<file path="src/rtl/serial_tofed_tx_pkg.sv">
// Shared definitions for the Serial TOFED 2-of-5 transmitter: frame geometry,
// FSM state type and the weighted 7-4-2-1-0 codeword table.
package serial_tofed_tx_pkg;

  localparam int FBIBBLE_SIZE   = 5;
  localparam int ONESPERFBIBBLE = 2;
  localparam logic [3:0] DIGIT_MAX = 4'd9;

  typedef enum logic {
    TX_IDLE  = 1'b0,
    TX_SHIFT = 1'b1
  } tx_state_t;

  // Digit to 2-of-5 codeword, MSB first; non-decimal digits map to all zeros
  // so the far-end detector sees an illegal (zero-ones) frame.
  function automatic logic [FBIBBLE_SIZE-1:0] encode_2of5(input logic [3:0] digit);
    logic [FBIBBLE_SIZE-1:0] code;
    code = 5'b00000;
    if (digit <= DIGIT_MAX) begin
      case (digit)
        4'd0:    code = 5'b11000;
        4'd1:    code = 5'b00011;
        4'd2:    code = 5'b00101;
        4'd3:    code = 5'b00110;
        4'd4:    code = 5'b01001;
        4'd5:    code = 5'b01010;
        4'd6:    code = 5'b01100;
        4'd7:    code = 5'b10001;
        4'd8:    code = 5'b10010;
        4'd9:    code = 5'b10100;
        default: code = 5'b00000;
      endcase
    end else begin
      code = 5'b00000;
    end
    return code;
  endfunction

  // True when a codeword carries exactly the legal number of ones.
  function automatic logic is_legal_2of5(input logic [FBIBBLE_SIZE-1:0] code);
    return ($countones(code) == ONESPERFBIBBLE);
  endfunction

endpackage

</file>
<file path="src/rtl/serial_tofed_tx_if.sv">
// Digit source / serial link bundle for the 2-of-5 transmitter.
// The slave side is the transmitter; the master side feeds digits and
// observes the serial stream.
interface serial_tofed_tx_if;

  logic [3:0] digit;
  logic       digit_valid;
  logic       inject_err;
  logic       ready;
  logic       out;
  logic       frame_start;
  logic [7:0] frames_sent;

  modport slave (
    input  digit, digit_valid, inject_err,
    output ready, out, frame_start, frames_sent
  );

  modport master (
    output digit, digit_valid, inject_err,
    input  ready, out, frame_start, frames_sent
  );

endinterface

</file>
<file path="src/rtl/serial_tofed_tx_encoder.sv">
// Combinational 2-of-5 encoder with test-only error injection: a set
// inject_err_i flips the codeword LSB so the frame no longer has two ones.
module serial_tofed_tx_encoder
  import serial_tofed_tx_pkg::*;
(
  input  logic [3:0]              digit_i,
  input  logic                    inject_err_i,
  output logic [FBIBBLE_SIZE-1:0] code_o
);

  assign code_o = encode_2of5(digit_i) ^ {{(FBIBBLE_SIZE-1){1'b0}}, inject_err_i};

endmodule

</file>
<file path="src/rtl/serial_tofed_tx.sv">
// Serial 2-of-5 transmitter: accepts a digit when ready, shifts its codeword
// out MSB first one bit per clock, and chains frames with no idle bit when
// the next digit is offered during the last bit of the current frame.
module serial_tofed_tx
  import serial_tofed_tx_pkg::*;
(
  input  logic              clk,
  input  logic              reset_n,
  serial_tofed_tx_if.slave  bus
);

  localparam logic [2:0] LAST_BIT = 3'(FBIBBLE_SIZE - 1);

  tx_state_t               state_q;
  logic [2:0]              bit_cnt_q;
  logic [FBIBBLE_SIZE-1:0] shreg_q;
  logic [7:0]              frames_q;
  logic                    ready_q;
  logic                    frame_start_q;
  logic [FBIBBLE_SIZE-1:0] code_s;
  logic                    accept_s;

  serial_tofed_tx_encoder u_encoder (
    .digit_i      (bus.digit),
    .inject_err_i (bus.inject_err),
    .code_o       (code_s)
  );

  assign accept_s = bus.digit_valid && ready_q;

  // Transmit FSM with shift register, bit counter, frame counter and registered flags.
  always_ff @(posedge clk or negedge reset_n) begin
    if (!reset_n) begin
      state_q       <= TX_IDLE;
      bit_cnt_q     <= 3'd0;
      shreg_q       <= 5'b00000;
      frames_q      <= 8'd0;
      ready_q       <= 1'b1;
      frame_start_q <= 1'b0;
    end else begin
      case (state_q)
        TX_IDLE: begin
          if (accept_s) begin
            state_q       <= TX_SHIFT;
            bit_cnt_q     <= 3'd0;
            shreg_q       <= code_s;
            ready_q       <= 1'b0;
            frame_start_q <= 1'b1;
          end else begin
            ready_q       <= 1'b1;
            frame_start_q <= 1'b0;
          end
        end
        TX_SHIFT: begin
          if (bit_cnt_q == LAST_BIT) begin
            frames_q <= frames_q + 8'd1;
            if (accept_s) begin
              // Back-to-back frame: reload without an idle bit.
              bit_cnt_q     <= 3'd0;
              shreg_q       <= code_s;
              ready_q       <= 1'b0;
              frame_start_q <= 1'b1;
            end else begin
              state_q       <= TX_IDLE;
              bit_cnt_q     <= 3'd0;
              shreg_q       <= 5'b00000;
              ready_q       <= 1'b1;
              frame_start_q <= 1'b0;
            end
          end else begin
            shreg_q       <= {shreg_q[FBIBBLE_SIZE-2:0], 1'b0};
            bit_cnt_q     <= bit_cnt_q + 3'd1;
            ready_q       <= ((bit_cnt_q + 3'd1) == LAST_BIT);
            frame_start_q <= 1'b0;
          end
        end
        default: begin
          state_q       <= TX_IDLE;
          bit_cnt_q     <= 3'd0;
          shreg_q       <= 5'b00000;
          ready_q       <= 1'b1;
          frame_start_q <= 1'b0;
        end
      endcase
    end
  end

  // The shift register is all zeros whenever idle, so its MSB is the line value.
  assign bus.out         = shreg_q[FBIBBLE_SIZE-1];
  assign bus.ready       = ready_q;
  assign bus.frame_start = frame_start_q;
  assign bus.frames_sent = frames_q;

endmodule
</file>
<file path="src/flat_wrapper.sv">
// flat-port wrapper written by rule: the top's interface ports become plain ports
module serial_tofed_tx_flat import serial_tofed_tx_pkg::*;
  (clk, reset_n, bus_digit, bus_digit_valid, bus_inject_err, bus_ready, bus_out, bus_frame_start, bus_frames_sent);
  serial_tofed_tx_if bus_i ();
  input  logic clk;
  input  logic reset_n;
  input wire logic [$bits(bus_i.digit)-1:0] bus_digit;
  input wire logic [$bits(bus_i.digit_valid)-1:0] bus_digit_valid;
  input wire logic [$bits(bus_i.inject_err)-1:0] bus_inject_err;
  output wire logic [$bits(bus_i.ready)-1:0] bus_ready;
  output wire logic [$bits(bus_i.out)-1:0] bus_out;
  output wire logic [$bits(bus_i.frame_start)-1:0] bus_frame_start;
  output wire logic [$bits(bus_i.frames_sent)-1:0] bus_frames_sent;
  assign bus_i.digit = bus_digit;
  assign bus_i.digit_valid = bus_digit_valid;
  assign bus_i.inject_err = bus_inject_err;
  assign bus_ready = bus_i.ready;
  assign bus_out = bus_i.out;
  assign bus_frame_start = bus_i.frame_start;
  assign bus_frames_sent = bus_i.frames_sent;
  serial_tofed_tx u_core (.clk(clk), .reset_n(reset_n), .bus(bus_i));
endmodule
</file>
<file path="config.mk">
export PLATFORM = asap7
export DESIGN_NAME = serial_tofed_tx_flat
export DESIGN_NICKNAME = d
export VERILOG_FILES = /design/src/rtl/serial_tofed_tx_pkg.sv /design/src/rtl/serial_tofed_tx_if.sv /design/src/rtl/serial_tofed_tx_encoder.sv /design/src/rtl/serial_tofed_tx.sv /design/src/flat_wrapper.sv
export SDC_FILE = /design/constraint.sdc
export NUM_CORES = 1
export LEC_CHECK = 0
export BUFFER_PORTS_ARGS = -buffer_cell BUFx2_ASAP7_75t_R
export CORE_AREA = 2 2 7.3 7.5
export CORNER = BC
export CTS_CLUSTER_SIZE = 25
export DETAILED_ROUTE_END_ITERATION = 10
export DIE_AREA = 0 0 9.3 9.5
export PLACE_DENSITY = 0.9
export RECOVER_POWER = 100
export SLEW_MARGIN = 20
export SYNTH_ARGS = -nofsm -noshare
export SYNTH_HDL_FRONTEND = slang
export SYNTH_SLANG_ARGS = --single-unit
export TNS_END_PERCENT = 100
</file>
<file path="constraint.sdc">
# times in ps, capacitances in fF
create_clock -name clk -period 430 [get_ports clk]
set_input_delay 0 -clock clk [delete_from_list [all_inputs] [get_ports clk]]
set_output_delay 0 -clock clk [all_outputs]
set_load 1 [all_outputs]
</file>
==> reports/qor.log, run 1 <==
[worst_setup_path] sort of element at the start of the critical path flop
[sta] max frequency 5550 MHz
[yosys] sequential fraction of the synthesis area 45.3%
[yosys] share of the synthesized area in the top cell type 45.3%
[worst_setup_path] R2R cell count 4
[yosys] synth warn 1
[hold_path] destination of the worst hold path u_core.shreg_q[0]
[route] Pre-antenna DRT Iters 3
[sta] minimum clock period 180 ps
[clock_network] clock latency on the worst-skew pair 34 ps
[layout] share of post-route cells with drive strength above 1 36.4%
[worst_setup_path] CP endpoint kind flop
[die] I/O pins 19
[placement] placed standard-cell area 18.7 um2
[sta] Final Skew 2.50 ps
[die] die extent in x 9.30 um
[sta] final cycle utilization of the critical path 41.9%
[route] detailed-route via count 1086
[worst_setup_path] biggest fanout along the worst timing path 7
[worst_setup_path] capture instance of the worst register-to-register path u_core.bus.frames_sent[7]
[yosys] gate count of the mapped netlist 112
[worst_setup_path] reg2reg start u_core.bit_cnt_q[1]
[route] detailed-route wire length 289 um
[layout] Finished Cell Area 19.6 um2
[layout] filler cell count in the final layout 124
[die] full die area 88.4 um2
[sta] count of final hold-check violations 0
[layout] number of antenna repair diodes 0
[clock_network] buffer count from post-CTS setup fixing 0
[yosys] cell area after synthesis 15.9 um2
[yosys] largest area contributor in the synthesized netlist DFFASRHQNx1_ASAP7_75t_R
[die] Vert. Die Dim 9.50 um
[yosys] top-count cell post-synth INVx1_ASAP7_75t_R
[hold_path] number of cells on the worst hold path 4
[worst_setup_path] internal reg-to-reg setup slack 250 ps
[sta] final setup violating endpoints 0
[die] placement row count 19
[clock_network] master cell of the clock root buffer BUFx2_ASAP7_75t_R
[layout] filler-free cell count of the finished design 192
[die] initial cell density of the core 59.2%
[clock_network] H-tree depth 1
[global_route] total gr overflow 0
[route] detailed-route DRC error count 0
[placement] number of port buffers 18
[clock_network] number of buffers created by CTS 3
[placement] gpl congestion 0.489
[yosys] flip-flop cell with the highest count after synthesis DFFASRHQNx1_ASAP7_75t_R
[sta] hold slack 3.27 ps
[clock_network] CTS sink cnt 19
[global_route] Tot GR Track Use 4.10%
[route] routed wire length on M3 149 um
[route] Via density 5.66
[sta] final slew viol count 0
[hold_path] worst hold path class in2reg
[route] number of DRC markers after the initial detailed-route iteration 41
[clock_network] clock tree from TritonCTS done
[sta] Least-Margin Pin Slew 65.0 ps
[yosys] syn avg cell area 0.142 um2
[worst_setup_path] Crit path arrival time 204 ps
[power_and_ir_drop] static leakage 9.63 nW
[route] M2 wire length 101 um
[job] number of max-cap violations 0
[route] M4 layer wire length in the routed design 22 um
[sta] Setup TNS 0 ps
[worst_setup_path] Data required, critical path 454 ps
[global_route] maximum number of pins on one net before global-route repair 20
[yosys] number of distinct library cells after synthesis 29
[hold_path] launch instance of the worst min-delay path bus_inject_err
[yosys] FF+latch count, synth 19
[worst_setup_path] category of the most critical setup path reg2reg
[yosys] most numerous cell types in the synthesized netlist 24 x INVx1_ASAP7_75t_R, 19 x DFFASRHQNx1_ASAP7_75t_R, 9 x AND2x2_ASAP7_75t_R
[die] area of the core 26.9 um2
[sta] unrepaired setup endpoints after global routing false
[power_and_ir_drop] Power Dens Cells 15600 mW/mm2
[power_and_ir_drop] VDD IR-drop max 8.08 mV
[clock_network] deepest clock path buffer count 2
[outcome] run status finished clean
[route] average wire per standard cell 1.51 um
[global_route] wire length of the first global-routing pass 474 um
[yosys] FFs w/ async S/R, synth 100%
[power_and_ir_drop] power after layout 307 uW
[placement] Cell Count Post-Placement 182
[yosys] biggest area contributors in the synthesized netlist DFFASRHQNx1_ASAP7_75t_R 45%, INVx1_ASAP7_75t_R 6.6%, XNOR2x2_ASAP7_75t_R 6.0%
[layout] Nets 163
[route] Routed Antenna Nets 0
[global_route] via count of the first global-routing pass 1026
[sta] worst slew margin relative to its limit 79.7%
[route] uppermost layer routed M5
[layout] post-synthesis to final-layout area growth 23.3%
[placement] estimated wirelength of the detail-placed design 231 um
[clock_network] clock input transition at the sequential cells of the worst setup and hold paths 24 ps
==> registers in the layout, indices dropped and copies added (netlist names) <==
register	count
u_core.shreg_q	5
u_core.bus.frame_start	1
u_core.bit_cnt_q	3
u_core.state_q	1
u_core.bus.frames_sent	8
u_core.bus.ready	1
==> worst max-delay path: stages, from the launching register on <==
cell and delay, ps:
DFFASRHQNx1_ASAP7_75t_R 59, NAND2x2_ASAP7_75t_R 13, OR4x1_ASAP7_75t_R 44, OR5x1_ASAP7_75t_R 41, XNOR2x1_ASAP7_75t_R 11
==> cell type report <==
type	instances	area, um2	share of cell area [%]
Timing Repair Buffer	24	1.75	8.92
Inverter	24	1.05	5.35
Tie cell	19	0.831	4.24
Tap cell	38	1.11	5.65
Clock buffer	4	0.452	2.30
Multi-Input combinational cell	64	7.22	36.8
Sequential cell	19	7.20	36.7
==> per-layer routing <==
| metal | track usage (%) | up-vias |
|---|---|---|
| M5 | 1.87 | 0 |
| M3 | 8.44 | 61 |
| M7 | 0 | - |
| M4 | 1.40 | 14 |
| M6 | 0 | 0 |
| M1 | - | 425 |
| M2 | 8.19 | 586 |
==> cells in the final DEF, fill, tap and decap left out, types with 2 or more instances in the layout <==
cell type	count
OR4x1_ASAP7_75t_R	2
OR3x1_ASAP7_75t_R	2
INVx1_ASAP7_75t_R	24
AO222x2_ASAP7_75t_R	2
AND2x2_ASAP7_75t_R	9
OAI21x1_ASAP7_75t_R	4
OA21x2_ASAP7_75t_R	4
BUFx2_ASAP7_75t_R	27
TIEHIx1_ASAP7_75t_R	19
AND3x1_ASAP7_75t_R	3
AO32x1_ASAP7_75t_R	3
AO21x1_ASAP7_75t_R	6
NAND2x1_ASAP7_75t_R	8
XNOR2x1_ASAP7_75t_R	3
XNOR2x2_ASAP7_75t_R	6
DFFASRHQNx1_ASAP7_75t_R	19
OR3x4_ASAP7_75t_R	2
==> kinds of logic after synthesis <==
| kind of cell | synth area share, % |
|---|---|
| AND/OR/NAND/NOR | 19.3 |
| buffers and inverters | 9.07 |
| AO/OA/AOI/OAI | 14.8 |
| flip-flops | 45.3 |
| XOR/XNOR | 10.4 |
| adder cells (fa/ha/maj) | 0.825 |
| other | 0.275 |
==> power by group <==
part           total, mW  internal (mW)  switching [mW]
Sequential         0.117         0.0910          0.0264
Combinational      0.143         0.0773          0.0657
Clock             0.0464         0.0252          0.0213
Total              0.307          0.193           0.113
==> stage by stage <==
stage / util (%) / worst slack [ps]
floorplan: - / 259
global placement: 69.7 / 255
detailed placement: 69.7 / 250
CTS: 73.0 / 249
global route: 73.0 / 244
finish: 73.0 / 250
==> how the worst max path moves through the flow <==
stage,depth (start not counted),startpoint,end
CTS,4,u_core.bit_cnt_q[1],u_core.bus.frames_sent[7]
floorplan,5,u_core.bit_cnt_q[1],u_core.bus.frames_sent[7]
finish,4,u_core.bit_cnt_q[1],u_core.bus.frames_sent[7]
global route,4,u_core.bit_cnt_q[1],u_core.bus.frames_sent[7]
global placement,4,u_core.bit_cnt_q[1],u_core.bus.frames_sent[7]
detailed placement,4,u_core.bit_cnt_q[1],u_core.bus.frames_sent[7]
==> repair_timing <==
| action | 4_1_cts | 5_1_grt |
|---|---|---|
| resized for setup | 0 | 0 |
| hold endpoints to repair | 24 | 0 |
| hold buffers | 6 | 0 |
Note: power is estimated with default switching activity, not from simulation.
==> inputs of run 2 (changes only) <==
Settings changed: CORE_AREA 2 2 7.3 7.5 to 2 2 7.5 7.7, DIE_AREA 0 0 9.3 9.5 to 0 0 9.5 9.7, PLACE_DENSITY 0.9 to 0.85.
Clock period 430 ps to 184 ps, I/O delays scaled along.
==> run 2 against run 1 <==
Total power grew 130%. Die area grew 4.3%. Register-to-register slack lost 240 ps. Sequential share of layout area shrank 0.27 points. Largest power group unchanged. Cell count grew 2.6%. Sequential cell count is the same.
==> reports/qor.log, run 2 (same netlist as run 1, synthesis figures left out) <==
[outcome] run status finished clean
[worst_setup_path] delay of the slowest cell on the worst path 52 ps
[clock_network] clock tree from TritonCTS done
[clock_network] H-tree depth 1
[die] die extent in x 9.50 um
[sta] worst slew margin relative to its limit 81.8%
[die] Vert. Die Dim 9.70 um
[sta] minimum clock period 171 ps
[layout] Nets 166
[placement] number of port buffers 18
[route] detailed-route DRC error count 0
[layout] highest-count cells in the layout ignoring fill and taps 29 x BUFx2_ASAP7_75t_R, 24 x INVx1_ASAP7_75t_R, 19 x DFFASRHQNx1_ASAP7_75t_R, 19 x TIEHIx1_ASAP7_75t_R, 9 x AND2x2_ASAP7_75t_R
[route] number of DRC markers after the initial detailed-route iteration 48
[layout] post-synthesis to final-layout area growth 24.2%
[placement] setup slack at placement 16.1 ps
[die] placement row count 20
[global_route] M4 Track Usage GR 1.69%
[worst_setup_path] Crit path arrival time 191 ps
[sta] hold slack 0.177 ps
[sta] final cycle utilization of the critical path 92.8%
[power_and_ir_drop] static leakage 9.64 nW
[route] average wire per standard cell 1.38 um
[layout] Finished Cell Area 19.8 um2
[layout] Largest register FFs 8
[worst_setup_path] Data required, critical path 205 ps
[hold_path] worst hold path class in2reg
[die] full die area 92.2 um2
[layout] number of antenna repair diodes 0
[sta] Setup TNS 0 ps
[layout] Layout Utilization 67.8%
[power_and_ir_drop] power after layout 701 uW
[clock_network] master cell of the clock root buffer BUFx2_ASAP7_75t_R
[sta] final setup violating endpoints 0
[sta] final slew viol count 0
[global_route] Tot GR Track Use 3.73%
[clock_network] number of buffers created by CTS 3
[clock_network] clock latency on the worst-skew pair 33 ps
[placement] gpl congestion 0.496
[layout] share of post-route cells with drive strength above 1 37.6%
[clock_network] clock input transition at the sequential cells of the worst setup and hold paths 23 ps
[global_route] global route hottest layer M2
[sta] count of final hold-check violations 0
[sta] unrepaired setup endpoints after global routing false
[layout] most common cell after layout, fill and taps aside BUFx2_ASAP7_75t_R
[route] Via density 5.77
[die] I/O pins 19
[sta] Least-Margin Pin Slew 58.1 ps
[sta] Worst Slack Setup Final 13.2 ps
[sta] Final Skew 2.57 ps
[layout] filler-free cell count of the finished design 197
[worst_setup_path] biggest fanout along the worst timing path 7
[route] detailed-route wire length 271 um
[worst_setup_path] category of the most critical setup path reg2reg
[worst_setup_path] cells along the critical path NAND2x2, OR4x1, OR5x1, XNOR2x1
[global_route] wire length of the first global-routing pass 462 um
[global_route] via count of the first global-routing pass 1062
[power_and_ir_drop] VDD IR-drop max 18.0 mV
[worst_setup_path] sort of element at the start of the critical path flop
[placement] estimated wirelength of the detail-placed design 221 um
[route] Routed Antenna Nets 0
[job] number of max-cap violations 0
[power_and_ir_drop] Power Dens Cells 35500 mW/mm2
[placement] Cell Count Post-Placement 188
[die] area of the core 29.2 um2
[worst_setup_path] slowest stage cell on the critical path DFFASRHQNx1_ASAP7_75t_R
[global_route] routing usage on M3 7.42%
[clock_network] deepest clock path buffer count 2
[worst_setup_path] CP endpoint kind flop
[die] initial cell density of the core 54.6%
[sta] max frequency 5850 MHz
[placement] placed standard-cell area 19.1 um2
[global_route] maximum number of pins on one net before global-route repair 20
[global_route] M2 Track Usage GR 7.90%
[route] detailed-route via count 1136
[route] Pre-antenna DRT Iters 2
[global_route] total gr overflow 0
[clock_network] buffer count from post-CTS setup fixing 0
[clock_network] CTS sink cnt 19
-- run 2: cell count changes in the layout (fill, tap and decap cells not counted), sizes merged --
cell  previous run  this run
BUF             28        31
-- run 2: layout make-up --
cell class                      instances  area (um2)
Timing Repair Buffer                   27        2.00
Clock buffer                            4       0.292
Fill cell                             163        9.40
Sequential cell                        19        7.20
Tie cell                               19       0.831
Multi-Input combinational cell         64        7.22
Inverter                               24        1.05
Tap cell                               40        1.17
-- run 2: critical path: cells and delay by family, from the launching register on --
kind                      cells  cell delay, ps
xor gates and xnor gates      1              10
and+or+nand+nor               3              96
DFF                           1              52
-- run 2: timing repair --
item,CTS,global route
hold buffers,5,0
hold endpoints to repair,23,0
resized for setup,0,0
-- run 2: power breakdown --
group / switching, mW / internal, mW / total [mW]
clock network: 0.0454 / 0.0291 / 0.0745
logic: 0.175 / 0.196 / 0.371
registers: 0.0431 / 0.213 / 0.256
-- run 2: worst paths after layout --
kind | slack (ps) | to | startpoint | cells after the start
min reg2reg | 42 | u_core.bus.frames_sent[7] | u_core.bus.frames_sent[7] | 2
min in group asynchronous | 5 | u_core.bus.frame_start | reset_n | 4
max in group asynchronous | 147 | u_core.bus.ready | reset_n | 4
min | 0.2 | u_core.state_q | bus_digit_valid | 4
max | 13 | u_core.bus.frames_sent[7] | u_core.bit_cnt_q[1] | 4
max reg2reg | 13 | u_core.bus.frames_sent[7] | u_core.bit_cnt_q[1] | 4
-- run 2: routing by layer --
layer,routed length (um),share of wire [%]
M3,136,50
M6,0,0
M4,29,11
M7,0,0
M5,9,3.3
M2,95,35
